[config.mk]
export PLATFORM = ihp-sg13g2
export DESIGN_NAME = slt_share_arbiter
export DESIGN_NICKNAME = d
export VERILOG_FILES = /design/src/rtl/slt_share_arbiter_pkg.sv /design/src/rtl/slt_share_arbiter_set_less_than.sv /design/src/rtl/slt_share_arbiter.sv
export SDC_FILE = /design/constraint.sdc
export NUM_CORES = 1
export LEC_CHECK = 0
export BUFFER_PORTS_ARGS = -buffer_cell sg13g2_buf_2
export CAP_MARGIN = 20
export CORE_MARGIN = 20
export CORE_UTILIZATION = 45
export DETAILED_ROUTE_END_ITERATION = 10
export HOLD_SLACK_MARGIN = 0.12
export PLACE_DENSITY = 0.73
export REMOVE_ABC_BUFFERS = 1
export SYNTH_ARGS = -nofsm -noshare
export SYNTH_HDL_FRONTEND = slang
export SYNTH_SLANG_ARGS = --single-unit
[constraint.sdc]
create_clock -name clk -period 2.5 [get_ports clk]
set_input_delay 0.75 -clock clk [delete_from_list [all_inputs] [get_ports clk]]
set_output_delay 0.75 -clock clk [all_outputs]
set_load 0.02 [all_outputs]
[src/rtl/slt_share_arbiter_pkg.sv]
// Shared constants and requester id type for the shared set-less-than arbiter.
package slt_share_arbiter_pkg;

   localparam int unsigned NUM_REQ   = 2;
   localparam int unsigned REQ_ALU   = 0;
   localparam int unsigned REQ_BR    = 1;
   localparam int unsigned DEF_WIDTH = 64;

   typedef enum logic {
      ID_ALU = 1'b0,
      ID_BR  = 1'b1
   } req_id_e;

endpackage

[src/rtl/slt_share_arbiter_set_less_than.sv]
// Signed set-less-than comparator; unsigned compares are handled by the caller via MSB flipping.
module set_less_than
   import slt_share_arbiter_pkg::*;
#(
   parameter int unsigned WIDTH = DEF_WIDTH
) (
   input  logic [WIDTH-1:0] a_i,
   input  logic [WIDTH-1:0] b_i,
   output logic             less_o
);

   always_comb begin
      less_o = ($signed(a_i) < $signed(b_i));
   end

endmodule

[src/rtl/slt_share_arbiter.sv]
// Round-robin share of one set-less-than comparator between the ALU (req 0) and branch unit (req 1),
// with a registered operand stage and per-requester held responses.
module slt_share_arbiter
   import slt_share_arbiter_pkg::*;
#(
   parameter int unsigned WIDTH = DEF_WIDTH,
   parameter int unsigned CNT_W = 16
) (
   input  logic               clk,
   input  logic               rst_n,
   input  logic [NUM_REQ-1:0] req_valid,
   output logic [NUM_REQ-1:0] req_ready,
   input  logic [WIDTH-1:0]   req_a0,
   input  logic [WIDTH-1:0]   req_b0,
   input  logic [WIDTH-1:0]   req_a1,
   input  logic [WIDTH-1:0]   req_b1,
   input  logic [NUM_REQ-1:0] req_uns,
   output logic [NUM_REQ-1:0] rsp_valid,
   input  logic [NUM_REQ-1:0] rsp_ready,
   output logic [NUM_REQ-1:0] rsp_less,
   output logic [CNT_W-1:0]   conflict_cnt
);

   logic [NUM_REQ-1:0] hs, elig, grant, land;
   logic               contest;

   req_id_e            rr_ptr_q, rr_ptr_d;
   logic               s1_valid_q;
   req_id_e            s1_id_q, sel_id;
   logic [WIDTH-1:0]   s1_a_q, s1_b_q, sel_a, sel_b;
   logic               s1_uns_q, sel_uns;

   logic [NUM_REQ-1:0] outstanding_q, outstanding_d;
   logic [NUM_REQ-1:0] rsp_valid_q, rsp_valid_d;
   logic [NUM_REQ-1:0] rsp_less_q, rsp_less_d;
   logic [CNT_W-1:0]   cnt_q, cnt_d;

   logic [WIDTH-1:0]   cmp_a, cmp_b;
   logic               cmp_less;

   // A requester may re-issue in the same cycle its held result is consumed.
   always_comb begin
      hs      = rsp_valid_q & rsp_ready;
      elig    = req_valid & (~outstanding_q | hs);
      contest = &elig;
      grant   = '0;
      if (contest) begin
         if (rr_ptr_q == ID_ALU) grant[REQ_ALU] = 1'b1;
         else                    grant[REQ_BR]  = 1'b1;
      end else begin
         grant = elig;
      end
   end

   always_comb begin
      if (grant[REQ_BR]) begin
         sel_id  = ID_BR;
         sel_a   = req_a1;
         sel_b   = req_b1;
         sel_uns = req_uns[REQ_BR];
      end else begin
         sel_id  = ID_ALU;
         sel_a   = req_a0;
         sel_b   = req_b0;
         sel_uns = req_uns[REQ_ALU];
      end
   end

   always_comb begin
      rr_ptr_d = rr_ptr_q;
      if (contest) rr_ptr_d = (rr_ptr_q == ID_ALU) ? ID_BR : ID_ALU;
      cnt_d = cnt_q;
      if (contest && (cnt_q != '1)) cnt_d = cnt_q + CNT_W'(1);
   end

   // Flipping both MSBs maps unsigned order onto signed order.
   always_comb begin
      cmp_a = s1_a_q;
      cmp_b = s1_b_q;
      cmp_a[WIDTH-1] = s1_a_q[WIDTH-1] ^ s1_uns_q;
      cmp_b[WIDTH-1] = s1_b_q[WIDTH-1] ^ s1_uns_q;
   end

   set_less_than #(
      .WIDTH (WIDTH)
   ) u_slt (
      .a_i    (cmp_a),
      .b_i    (cmp_b),
      .less_o (cmp_less)
   );

   always_comb begin
      land          = '0;
      land[REQ_ALU] = s1_valid_q && (s1_id_q == ID_ALU);
      land[REQ_BR]  = s1_valid_q && (s1_id_q == ID_BR);
      rsp_valid_d   = land | (rsp_valid_q & ~hs);
      rsp_less_d    = (land & {NUM_REQ{cmp_less}}) | (~land & rsp_less_q);
      outstanding_d = grant | (outstanding_q & ~hs);
   end

   always_ff @(posedge clk or negedge rst_n) begin
      if (!rst_n) begin
         rr_ptr_q      <= ID_ALU;
         s1_valid_q    <= 1'b0;
         s1_id_q       <= ID_ALU;
         s1_a_q        <= '0;
         s1_b_q        <= '0;
         s1_uns_q      <= 1'b0;
         outstanding_q <= '0;
         rsp_valid_q   <= '0;
         rsp_less_q    <= '0;
         cnt_q         <= '0;
      end else begin
         rr_ptr_q      <= rr_ptr_d;
         s1_valid_q    <= |grant;
         if (|grant) begin
            s1_id_q  <= sel_id;
            s1_a_q   <= sel_a;
            s1_b_q   <= sel_b;
            s1_uns_q <= sel_uns;
         end
         outstanding_q <= outstanding_d;
         rsp_valid_q   <= rsp_valid_d;
         rsp_less_q    <= rsp_less_d;
         cnt_q         <= cnt_d;
      end
   end

   assign req_ready    = grant & {NUM_REQ{rst_n}};
   assign rsp_valid    = rsp_valid_q;
   assign rsp_less     = rsp_less_q;
   assign conflict_cnt = cnt_q;

endmodule

Word-level counts from Yosys, hierarchy flattened --
Cells that the tools add are included.
Word-level totals: register bits after elaboration 154, bits of input ports 264, output and inout port bits 22, logic and storage cells 42
Operators by class: $add $sub $neg 1, order comparisons 1, equal/unequal tests 1, muxes and demuxes 7, bitwise gates (word level) 17, reduce and logical (&&, ||, !) cells 5
Operators with widths (count):
- 64-bit two-way mux | 2
- 64-bit < comparator | 1
- 16-bit by 1-bit adder with 16-bit output (second input constant) | 1
- 16-bit != test (second input constant) | 1
- 2-bit AND | 7
- 2-bit bitwise OR | 4
- 2-bit NOT | 3
- 1-bit two-way mux | 4
- 1-bit logical AND | 3
- 2-bit two-way mux | 1
- 2-bit AND reduction | 1
- 2-bit OR reduction | 1
- 1-bit bitwise XOR | 2
- 1-bit NOT | 1

Depth between registers and ports, before layout --
Gate-level depths: netlist (run 1).
depth in word-level cells 6, depth in mapped cells 10, gate-level depth less buffers 8

Cells and area by module --
A second synthesis (run 1) with hierarchy kept.
Second synthesis, totals: cells, all modules 1065, area, all modules 16732.3 um^2
By module, submodules not included:
- slt_share_arbiter | times used 1, cells an instance 807, area an instance 14241.2 um^2, sequential area each 7544.3 um^2
- set_less_than | times used 1, cells an instance 258, area an instance 2491.1 um^2, sequential area each 0.0 um^2

Least setup slack after synthesis (run 1) --
OpenSTA, ideal clock, no wires.
path type input to output, start input port rsp_ready[1], end output port req_ready[1], arrival 1549 ps, required time 1750 ps, slack 201 ps, cell stages on the path 7, buffers on the path 3, path through a21oi_1 > nor2_1 > nor2b_1 > buf_2 > buf_2 > buf_1 > and2_1
On the way: cells in the longest elaborated chain, start to end 6
Ends and longest elaborated chain:
- start, declared | line slt_share_arbiter.sv:19 | input logic [NUM_REQ-1:0] rsp_ready,
- 2-bit AND (*) | line slt_share_arbiter.sv:43 | hs = rsp_valid_q & rsp_ready;
- 2-bit bitwise OR (*) | line slt_share_arbiter.sv:44 | elig = req_valid & (~outstanding_q | hs);
- 2-bit AND (*) | line slt_share_arbiter.sv:44
- 2-bit AND reduction | line slt_share_arbiter.sv:45 | contest = &elig;
- 2-bit two-way mux (*) | line slt_share_arbiter.sv:47 | if (contest) begin
- 2-bit AND (*) | line slt_share_arbiter.sv:129 | assign req_ready = grant & {NUM_REQ{rst_n}};
- end, declared | line slt_share_arbiter.sv:12 | output logic [NUM_REQ-1:0] req_ready,
Mark *: on every way between the ends. The rest lies on a longest branch, timed or not.

Final worst setup path (run 1) --
Ends and elaborated chain as after synthesis.

==> run summary, run 1 <==
CP required - 1750 ps
well tap count - 0
die height - 218 um
Peak VDD IR - 11,600 uV
post-route setup slack - 293 ps
Worst path max stage delay - 150 ps
Crit path max-delay family - simple AND/OR/NAND/NOR gates
# fillers - 1,634
leakage - 882 nW
clk slew on worst S/H paths - 20 ps
pin count of the biggest net entering global routing - 17
fin cells - 1,284
chip width - 218 um
period utilization - 88.3%
pins over their fanout limit - 1
dpl hpwl - 28,000 um
top cells by area, synth - dfrbpq_1 53%, a22oi_1 10%, o21ai_1 10%
Yosys reg bits - 154
Clock Skews - 3.84 ps
Tmin final - 2210 ps
CP startpoint kind - primary input
multiplexer share of the synthesized area - 0%
most frequent cells in the layout - 297 x buf_2, 161 x o21ai_1, 154 x dfrbpq_1
row count - 46
post-synth top area share - 53.1%
combinational family with the most area after synthesis - compound AO/OA/AOI/OAI gates
CTS tree - done
Syn Inst Count - 889
CTS Root Cell - buf_8
Crit Path Max Fanout - 3
design area - 18,800 um2
# hold bufs at CTS - 0
cell taking the most area after synthesis - dfrbpq_1
Skew-Pair Late Insertion Delay - 370 ps
Worst Tran Pin Value - 807 ps
port buffer count - 285
final setup fails - 0
cell mode on critical path - buf_2
Compound-Gate Fraction of Synth Area - 23.7%
diode count - 0
pre-CTS setup slack - 206 ps
clock sinks - 154
CP max-delay cell - nor2b_1
H-tree depth - 5
Core ar. - 30,800 um2
Antenna Nets Post-Route - 0
xor/xnor cell area share of the yosys netlist - 3.48%
Power Dens Cells - 595 nW/um2
CTS Buffer Depth - 3
status - complete, but fails checks
total power - 0.0112 W
Resize count post-CTS - 0
post-placement cell count - 1,229
Initial Util - 46.1%
drc violations - 0
total track usage - 9.42%
Worst Setup End Kind - primary output
Mapped Area - 14,200 um2
Worst Path Arrival - 1460 ps
fraction of layout instances using a drive strength above 1 - 27.6%
Yosys Warn Count - 1
Area growth syn-to-layout - 32.2%
Total Nets Final - 1,544
FMAX - 453 MHz
routed vias - 7,521
antenna violations before repair - 0
max-cap violations - 0
relative slew slack - 67.8%
vias in the first global route - 7,822
RSZ-0062 raised after global routing - no
io pins - 286
dpl cell area - 17,200 um2
first-pass GRT wire length - 52,200 um
buffers plus inverters on the worst setup path - 2
Hold Vio Cnt, Final - 0
die area - 47,400 um2
grt total ovfl - 0
class of the worst hold path - flop to flop
sequential area share after synthesis - 53.1%
Vias/cell - 5.86
simple-gate share of the synthesized area - 11.8%
drt total wl - 34,300 um
WL per Instance - 26.7 um
setup bufs post-CTS - 0
Inserted Clock Buffers - 49
commonest non-fill, non-tap cell in the layout - buf_2
Crit Path Category - primary input to primary output
DRT Pass-1 Iters - 5
failing checks - max-fanout violations
crit path cell chain - buf_2 -> a21oi_1 -> nor2_1 -> nor2b_1 -> and2_1 -> buf_2
Pins Over Slew Limit - 0
First DRT Iteration DRCs - 314
global placement routability congestion - 0.593
Yosys cell types - 32
Syn Area/Cell - 16.0 um2
-- registers in the layout (all words and copies together) (netlist names) --
signal	cells
s1_a_q	64
s1_b_q	64
conflict_cnt	16
outstanding_q	2
rsp_less	2
rsp_valid	2
rr_ptr_q	1
s1_id_q	1
s1_uns_q	1
s1_valid_q	1
-- through the flow --
stage / utilization (%) / hold WS (ps) / TNS [ps]
6_report: 61.0 / 286 / 0
5_1_grt: 61.0 / 299 / 0
4_1_cts: 61.0 / 290 / 0
3_5_place_dp: 56.0 / 283 / 0
3_3_place_gp: 56.0 / 281 / 0
2_1_floorplan: - / 272 / -259170
-- cell families after synthesis --
family / Yosys count
simple gates: 183
compound gates: 336
flops: 154
buf+inv: 182
xor+xnor: 34
-- worst register-to-register path, stage by stage (launching register included) --
cell	delay, ps
dfrbpq_1	210
xnor2_1	110
nand4_1	140
or4_1	270
nor4_1	300
o21ai_1	150
a21oi_1	200
o21ai_1	110
-- per-layer routing --
metal	vias to the layer above	track usage (%)	wire (um)
Metal5	-	0	0
Metal4	0	0	503
Metal3	99	15.7	15800
Metal2	3385	22.7	17900
Metal1	4037	-	-
-- cell usage after synthesis, drive strengths merged --
| master | number |
|---|---|
| or4 | 2 |
| dfrbpq | 154 |
| nor3 | 7 |
| and4 | 6 |
| buf | 47 |
| a221oi | 12 |
| nand2 | 35 |
| xnor2 | 19 |
| nand4 | 13 |
| or2 | 3 |
| and3 | 4 |
| nor2b | 28 |
| nand2b | 37 |
| inv | 135 |
| and2 | 4 |
| o21ai | 161 |
| nand3b | 3 |
| a21oi | 22 |
| nand3 | 9 |
| a21o | 4 |
| a22oi | 137 |
| nor4 | 7 |
| nor2 | 25 |
| xor2 | 15 |
-- layout make-up --
type                            instances  area (um2)  area share (%)
Sequential cell                       154        7540            40.2
Multi-Input combinational cell        553        5550            29.6
Timing Repair Buffer                  387        3410            18.2
Clock buffer                           49        1500            8.01
Inverter                              135         735            3.91
Clock inverter                          6        32.7           0.174
-- path summary, 6_finish.rpt --
| check | from | to | slack, ps | cells after the start |
|---|---|---|---|---|
| max | rsp_ready[1] | req_ready[1] | 290 | 6 |
| min | conflict_cnt[10]$_DFFE_PN0P_ | conflict_cnt[10]$_DFFE_PN0P_ | 290 | 1 |
| min in group asynchronous | rst_n | s1_a_q[51]$_DFFE_PN0P_ | 600 | 1 |
| min reg2reg | conflict_cnt[10]$_DFFE_PN0P_ | conflict_cnt[10]$_DFFE_PN0P_ | 290 | 1 |
| max in group asynchronous | rst_n | s1_a_q[20]$_DFFE_PN0P_ | 820 | 6 |
| max reg2reg | s1_b_q[62]$_DFFE_PN0P_ | rsp_less[0]$_DFF_PN0_ | 870 | 7 |
-- where the power goes --
group	switching (W)	internal, W
clock	0.000832	0.00190
sequential	0.000489	0.00486
combinational	0.00172	0.00136
total	0.00304	0.00813
(Power assumes the default switching activity.)
==> run 2: changes to the inputs <==
- CORE_MARGIN: 20 -> unset
==> run summary, run 2 (synthesis results as in run 1) <==
drc violations - 0 (unchanged)
post-route setup slack - 348 ps (+54.8 ps)
Resize count post-CTS - 0 (unchanged)
# hold bufs at CTS - 0 (unchanged)
commonest non-fill, non-tap cell in the layout - buf_2
port buffer count - 285 (unchanged)
leakage - 891 nW (+1.1%)
routed vias - 7,432 (-1.2%)
failing checks - max-fanout violations
Pins Over Slew Limit - 0 (unchanged)
CTS Root Cell - buf_8
Clock Skews - 3.26 ps (-0.584 ps)
setup bufs post-CTS - 0 (unchanged)
pre-CTS setup slack - 326 ps (+120 ps)
Fin Setup TNS - 0 ps (unchanged)
relative slew slack - 86.5% (+19 points)
DRT Pass-1 Iters - 4 (-1)
RSZ-0062 raised after global routing - no
Skew-Pair Late Insertion Delay - 360 ps (about the same)
well tap count - 0 (unchanged)
Worst Path Arrival - 1400 ps (-60 ps)
Antenna Nets Post-Route - 0 (unchanged)
Worst Tran Pin Value - 337 ps (-470 ps)
max-cap violations - 0 (unchanged)
WL per Instance - 26.4 um (-0.94%)
CTS Buffer Depth - 3 (unchanged)
most frequent cells in the layout - 292 x buf_2, 161 x o21ai_1, 154 x dfrbpq_1
clk slew on worst S/H paths - 20 ps (about the same)
Vias/cell - 5.84 (-0.33%)
dpl hpwl - 27,400 um (-2.0%)
CP startpoint kind - primary input
Total Nets Final - 1,533 (-0.71%)
pins over their fanout limit - 1 (unchanged)
crit path cell chain - buf_2 -> a21oi_1 -> nor2_1 -> nor2b_1 -> and2_1 -> buf_2
FMAX - 465 MHz (+2.5%)
Tmin final - 2150 ps (-54.8 ps)
Crit Path Max Fanout - 3 (unchanged)
period utilization - 86.1% (-2.2 points)
first-pass GRT wire length - 51,600 um (-1.2%)
row count - 46 (unchanged)
drt total wl - 33,600 um (-1.8%)
Core ar. - 30,800 um2 (unchanged)
First DRT Iteration DRCs - 305 (-2.9%)
io pins - 286 (unchanged)
end-of-flow core utilization - 60.5% (-0.48 points)
antenna violations before repair - 0 (unchanged)
final setup fails - 0 (unchanged)
Inserted Clock Buffers - 49 (unchanged)
class of the worst hold path - flop to flop
cell mode on critical path - buf_2
total track usage - 9.73% (+0.31 points)
vias in the first global route - 7,928 (+1.4%)
H-tree depth - 5 (unchanged)
die area - 45,200 um2 (-4.5%)
Initial Util - 46.1% (unchanged)
CTS tree - done
global placement routability congestion - 0.586 (-1.2%)
Area growth syn-to-layout - 31.2%
clock sinks - 154 (unchanged)
Crit Path Category - primary input to primary output
chip width - 213 um (-2.3%)
CP required - 1750 ps (about the same)
Hold Vio Cnt, Final - 0 (unchanged)
pin count of the biggest net entering global routing - 17 (unchanged)
Worst path max stage delay - 150 ps (about the same)
Worst Setup End Kind - primary output
grt total ovfl - 0 (unchanged)
total power - 0.0111 W (-1.0%)
diode count - 0 (unchanged)
Peak VDD IR - 6420 uV (-45%)
CP max-delay cell - nor2b_1
Power Dens Cells - 593 nW/um2 (-0.24%)
fraction of layout instances using a drive strength above 1 - 27.3% (-0.39 points)
status - complete, but fails checks
die height - 213 um (-2.3%)
==> run 2: changes by cell type in the layout (fill, tap and decap cells not counted) <==
cell	change
buf_8	-4
buf_4	+1
buf_1	-3
buf_2	-5
==> run 2: layout make-up <==
cell class                      count  area [um2]
Multi-Input combinational cell    553        5550
Timing Repair Buffer              376        3270
Inverter                          135         735
Clock inverter                      6        32.7
Sequential cell                   154        7540
Fill cell                        1618       12200
Clock buffer                       49        1500
==> run 2: routing by layer <==
| layer | global-route usage (%) | part of all wire [%] | up-vias | wire [um] |
|---|---|---|---|---|
| Metal1 | - | - | 4016 | - |
| Metal5 | 0 | 0 | - | 0 |
| Metal3 | 15.9 | 46 | 80 | 15300 |
| Metal2 | 23.7 | 53 | 3336 | 17800 |
| Metal4 | 0.0979 | 1.5 | 0 | 512 |
==> run 2: worst max-delay path, delay by kind of cell <==
family          cells  cell delay (ps)
compound gates      1               90
buf+inv             2              170
simple gates        3              390
==> run 2: path summary, 6_finish.rpt <==
path,startpoint,endpoint,slack (ps),cells past startpoint
setup / recovery,rsp_ready[1],req_ready[1],350,6
hold / removal,conflict_cnt[11]$_DFFE_PN0P_,conflict_cnt[11]$_DFFE_PN0P_,290,1
setup reg to reg,s1_b_q[56]$_DFFE_PN0P_,rsp_less[1]$_DFF_PN0_,880,7
hold reg to reg,conflict_cnt[11]$_DFFE_PN0P_,conflict_cnt[11]$_DFFE_PN0P_,290,1
max in group asynchronous,rst_n,s1_b_q[48]$_DFFE_PN0P_,1000,5
min in group asynchronous,rst_n,s1_b_q[50]$_DFFE_PN0P_,760,2
==> run 2: where the power goes <==
group / internal, W / switching, W / total [W]
Combinational: 0.00128 / 0.00170 / 0.00298
Sequential: 0.00486 / 0.000491 / 0.00536
Clock: 0.00190 / 0.000818 / 0.00272
Total: 0.00805 / 0.00301 / 0.0111
==> run 2: through the flow <==
| stage | hold WS [ps] | cells | instance area [um2] |
|---|---|---|---|
| after floorplan | 272 | 842 | 13800 |
| after global placement | 281 | 1218 | 17100 |
| after detailed placement | 289 | 1218 | 17100 |
| after CTS | 296 | 1273 | 18600 |
| after global routing | 314 | 1273 | 18600 |
| final | 291 | 1273 | 18600 |
==> run 3: changes to the inputs <==
- ABC_AREA: unset -> 1
- CELL_PAD_IN_SITES_DETAIL_PLACEMENT: unset -> 0
- CELL_PAD_IN_SITES_GLOBAL_PLACEMENT: unset -> 1
- CORE_UTILIZATION: 45 -> 40
- PLACE_DENSITY: 0.73 -> 0.83
==> run summary, run 3 <==
status - complete, but fails checks
failing checks - max-fanout violations
CTS Root Cell - buf_8
Syn Area/Cell - 13.5 um2 (-15%)
FMAX - 450 MHz (-3.2%)
post-route setup slack - 277 ps (-71.4 ps)
WL per Instance - 24.9 um (-5.8%)
die height - 233 um (+9.4%)
fraction of layout instances using a drive strength above 1 - 22.8% (-4.5 points)
dpl hpwl - 31,900 um (+16%)
First DRT Iteration DRCs - 363 (+19%)
Worst Tran Pin Value - 320 ps (-17.1 ps)
period utilization - 88.9% (+2.9 points)
routed vias - 8,516 (+15%)
Inserted Clock Buffers - 49 (unchanged)
synth cell count leaders - 351 x nand2_1, 274 x nand3_1, 154 x dfrbpq_1
global placement routability congestion - 0.556 (-5.1%)
Vias/cell - 5.48 (-6.1%)
total track usage - 9.33% (-0.41 points)
drt total wl - 38,600 um (+15%)
Clock Skews - 8.07 ps (+4.81 ps)
Metal3 WL - 18,000 um (+17%)
Crit Path Category - primary input to primary output
row count - 51 (+11%)
clk slew on worst S/H paths - 20 ps (about the same)
pre-CTS setup slack - 201 ps (-126 ps)
most frequent cells in the layout - 351 x nand2_1, 288 x buf_2, 274 x nand3_1
Worst Path Arrival - 1470 ps (+70 ps)
first-pass GRT wire length - 58,800 um (+14%)
pins over their fanout limit - 1 (unchanged)
grt total ovfl - 0 (unchanged)
Pins Over Slew Limit - 0 (unchanged)
Antenna Nets Post-Route - 0 (unchanged)
diode count - 0 (unchanged)
CTS tree - done
Hold Vio Cnt, Final - 0 (unchanged)
Area growth syn-to-layout - 28.8%
DRT Pass-1 Iters - 4 (unchanged)
Yosys reg bits - 154 (unchanged)
io pins - 286 (unchanged)
Metal2 WL - 20,200 um (+13%)
Resize count post-CTS - 0 (unchanged)
CP max-delay cell - o21ai_1
max-cap violations - 0 (unchanged)
RSZ-0062 raised after global routing - no
H-tree depth - 5 (unchanged)
Skew-Pair Late Insertion Delay - 370 ps (about the same)
antenna violations before repair - 0 (unchanged)
Metal4 wire len - 504 um (-1.6%)
Worst Setup End Kind - primary output
Peak VDD IR - 15,400 uV (+140%)
predominant post-synthesis flop cell - dfrbpq_1
Tmin final - 2220 ps (+71.4 ps)
crit path cell chain - buf_2 -> inv_1 -> o21ai_1 -> nand2_1 -> inv_1 -> a21oi_1 -> inv_1 -> nor2_1 -> buf_2
leakage - 1220 nW (+37%)
class of the worst hold path - flop to flop
sequential area share after synthesis - 48.3% (-4.9 points)
cell taking the most area after synthesis - dfrbpq_1
CP startpoint kind - primary input
die area - 54,100 um2 (+20%)
vias in the first global route - 9,097 (+15%)
# hold bufs at CTS - 0 (unchanged)
clock sinks - 154 (unchanged)
relative slew slack - 87.2% (+0.68 points)
setup bufs post-CTS - 0 (unchanged)
Core ar. - 38,000 um2 (+23%)
port buffer count - 285 (unchanged)
Crit path max-delay family - buffers and inverters
chip width - 233 um (+9.4%)
end-of-flow core utilization - 52.9% (-7.6 points)
Syn Inst Count - 1,157 (+30%)
CTS Buffer Depth - 3 (unchanged)
Worst path max stage delay - 110 ps (-40 ps)
Crit Path Max Fanout - 6 (+3)
Total Nets Final - 1,813 (+18%)
top cells by area, synth - dfrbpq_1 48%, nand2_1 16%, nand3_1 16%
commonest non-fill, non-tap cell in the layout - nand2_1
post-synth top area share - 48.3% (-4.9 points)
Yosys Warn Count - 1 (unchanged)
pin count of the biggest net entering global routing - 17 (unchanged)
cell mode on critical path - inv_1
CP required - 1750 ps (about the same)
drc violations - 0 (unchanged)
buffers plus inverters on the worst setup path - 5 (+3)
most common cell in the synthesized netlist - nand2_1
Power Dens Cells - 557 nW/um2 (-6.1%)
final setup fails - 0 (unchanged)
well tap count - 0 (unchanged)
Initial Util - 41.1% (-5.0 points)
Yosys cell types - 25 (-22%)
Mapped Area - 15,600 um2 (+10%)
total power - 0.0112 W (+1.4%)
## run 3: cell types whose count changed after synthesis, sizes merged, moves of 14 or more
cell	before	now
a22oi	137	13
buf	47	61
inv	135	106
nand2	35	361
nand2b	37	16
nand3	9	274
nor2	25	53
nor2b	28	14
o21ai	161	39
## run 3: cells by family (layout without fill, tap and decap cells)
kind of cell	Yosys count	count (layout)	share of synthesized area [%]
AND/OR/NAND/NOR	746	746	39.0
buffers and inverters	167	563	6.87
flip-flops	154	154	48.3
AO/OA/AOI/OAI	78	78	4.71
XOR/XNOR	12	12	1.11
## run 3: area by class of cell
cell class | count | area (um2)
clock buffer | 49 | 1500
clock inverter | 6 | 32.7
fill | 2274 | 17900
inverter | 106 | 577
multi-input combinational | 836 | 7010
sequential | 154 | 7540
timing repair buffer | 402 | 3460
## run 3: power by group
group          total, W  switching [W]  internal [W]
Sequential      0.00532       0.000482       0.00484
Combinational   0.00313        0.00184       0.00129
Clock           0.00276       0.000861       0.00190
Total            0.0112        0.00318       0.00803
## run 3: metrics by stage
stage	area, um2	TNS (ps)	hold WS, ps	instances
finish	20100	0	303	1553
global route	20100	0	324	1553
CTS	20100	0	306	1553
detailed placement	18600	0	287	1498
global placement	18600	0	287	1498
floorplan	15100	-634690	278	1096
## run 3: tightest hold or removal path, delay by kind of cell (launching register included)
kind            cells  cell delay (ps)
compound gates      1               40
flops               1              190
simple gates        1               40
## run 3: final timing paths
kind / start / endpoint / slack, ps / cells past startpoint
max: rsp_ready[0] / req_ready[1] / 280 / 9
min: conflict_cnt[7]$_DFFE_PN0P_ / conflict_cnt[7]$_DFFE_PN0P_ / 300 / 2
max reg2reg: conflict_cnt[0]$_DFFE_PN0P_ / conflict_cnt[10]$_DFFE_PN0P_ / 540 / 17
min reg2reg: conflict_cnt[7]$_DFFE_PN0P_ / conflict_cnt[7]$_DFFE_PN0P_ / 300 / 2
max in group asynchronous: rst_n / s1_b_q[30]$_DFFE_PN0P_ / 970 / 5
min in group asynchronous: rst_n / s1_b_q[14]$_DFFE_PN0P_ / 640 / 1
## run 3: routing by layer
metal   track usage, %  share of wire (%)
Metal2            22.0                 52
Metal3            15.9                 47
Metal5               0                  0
Metal4               0                1.3
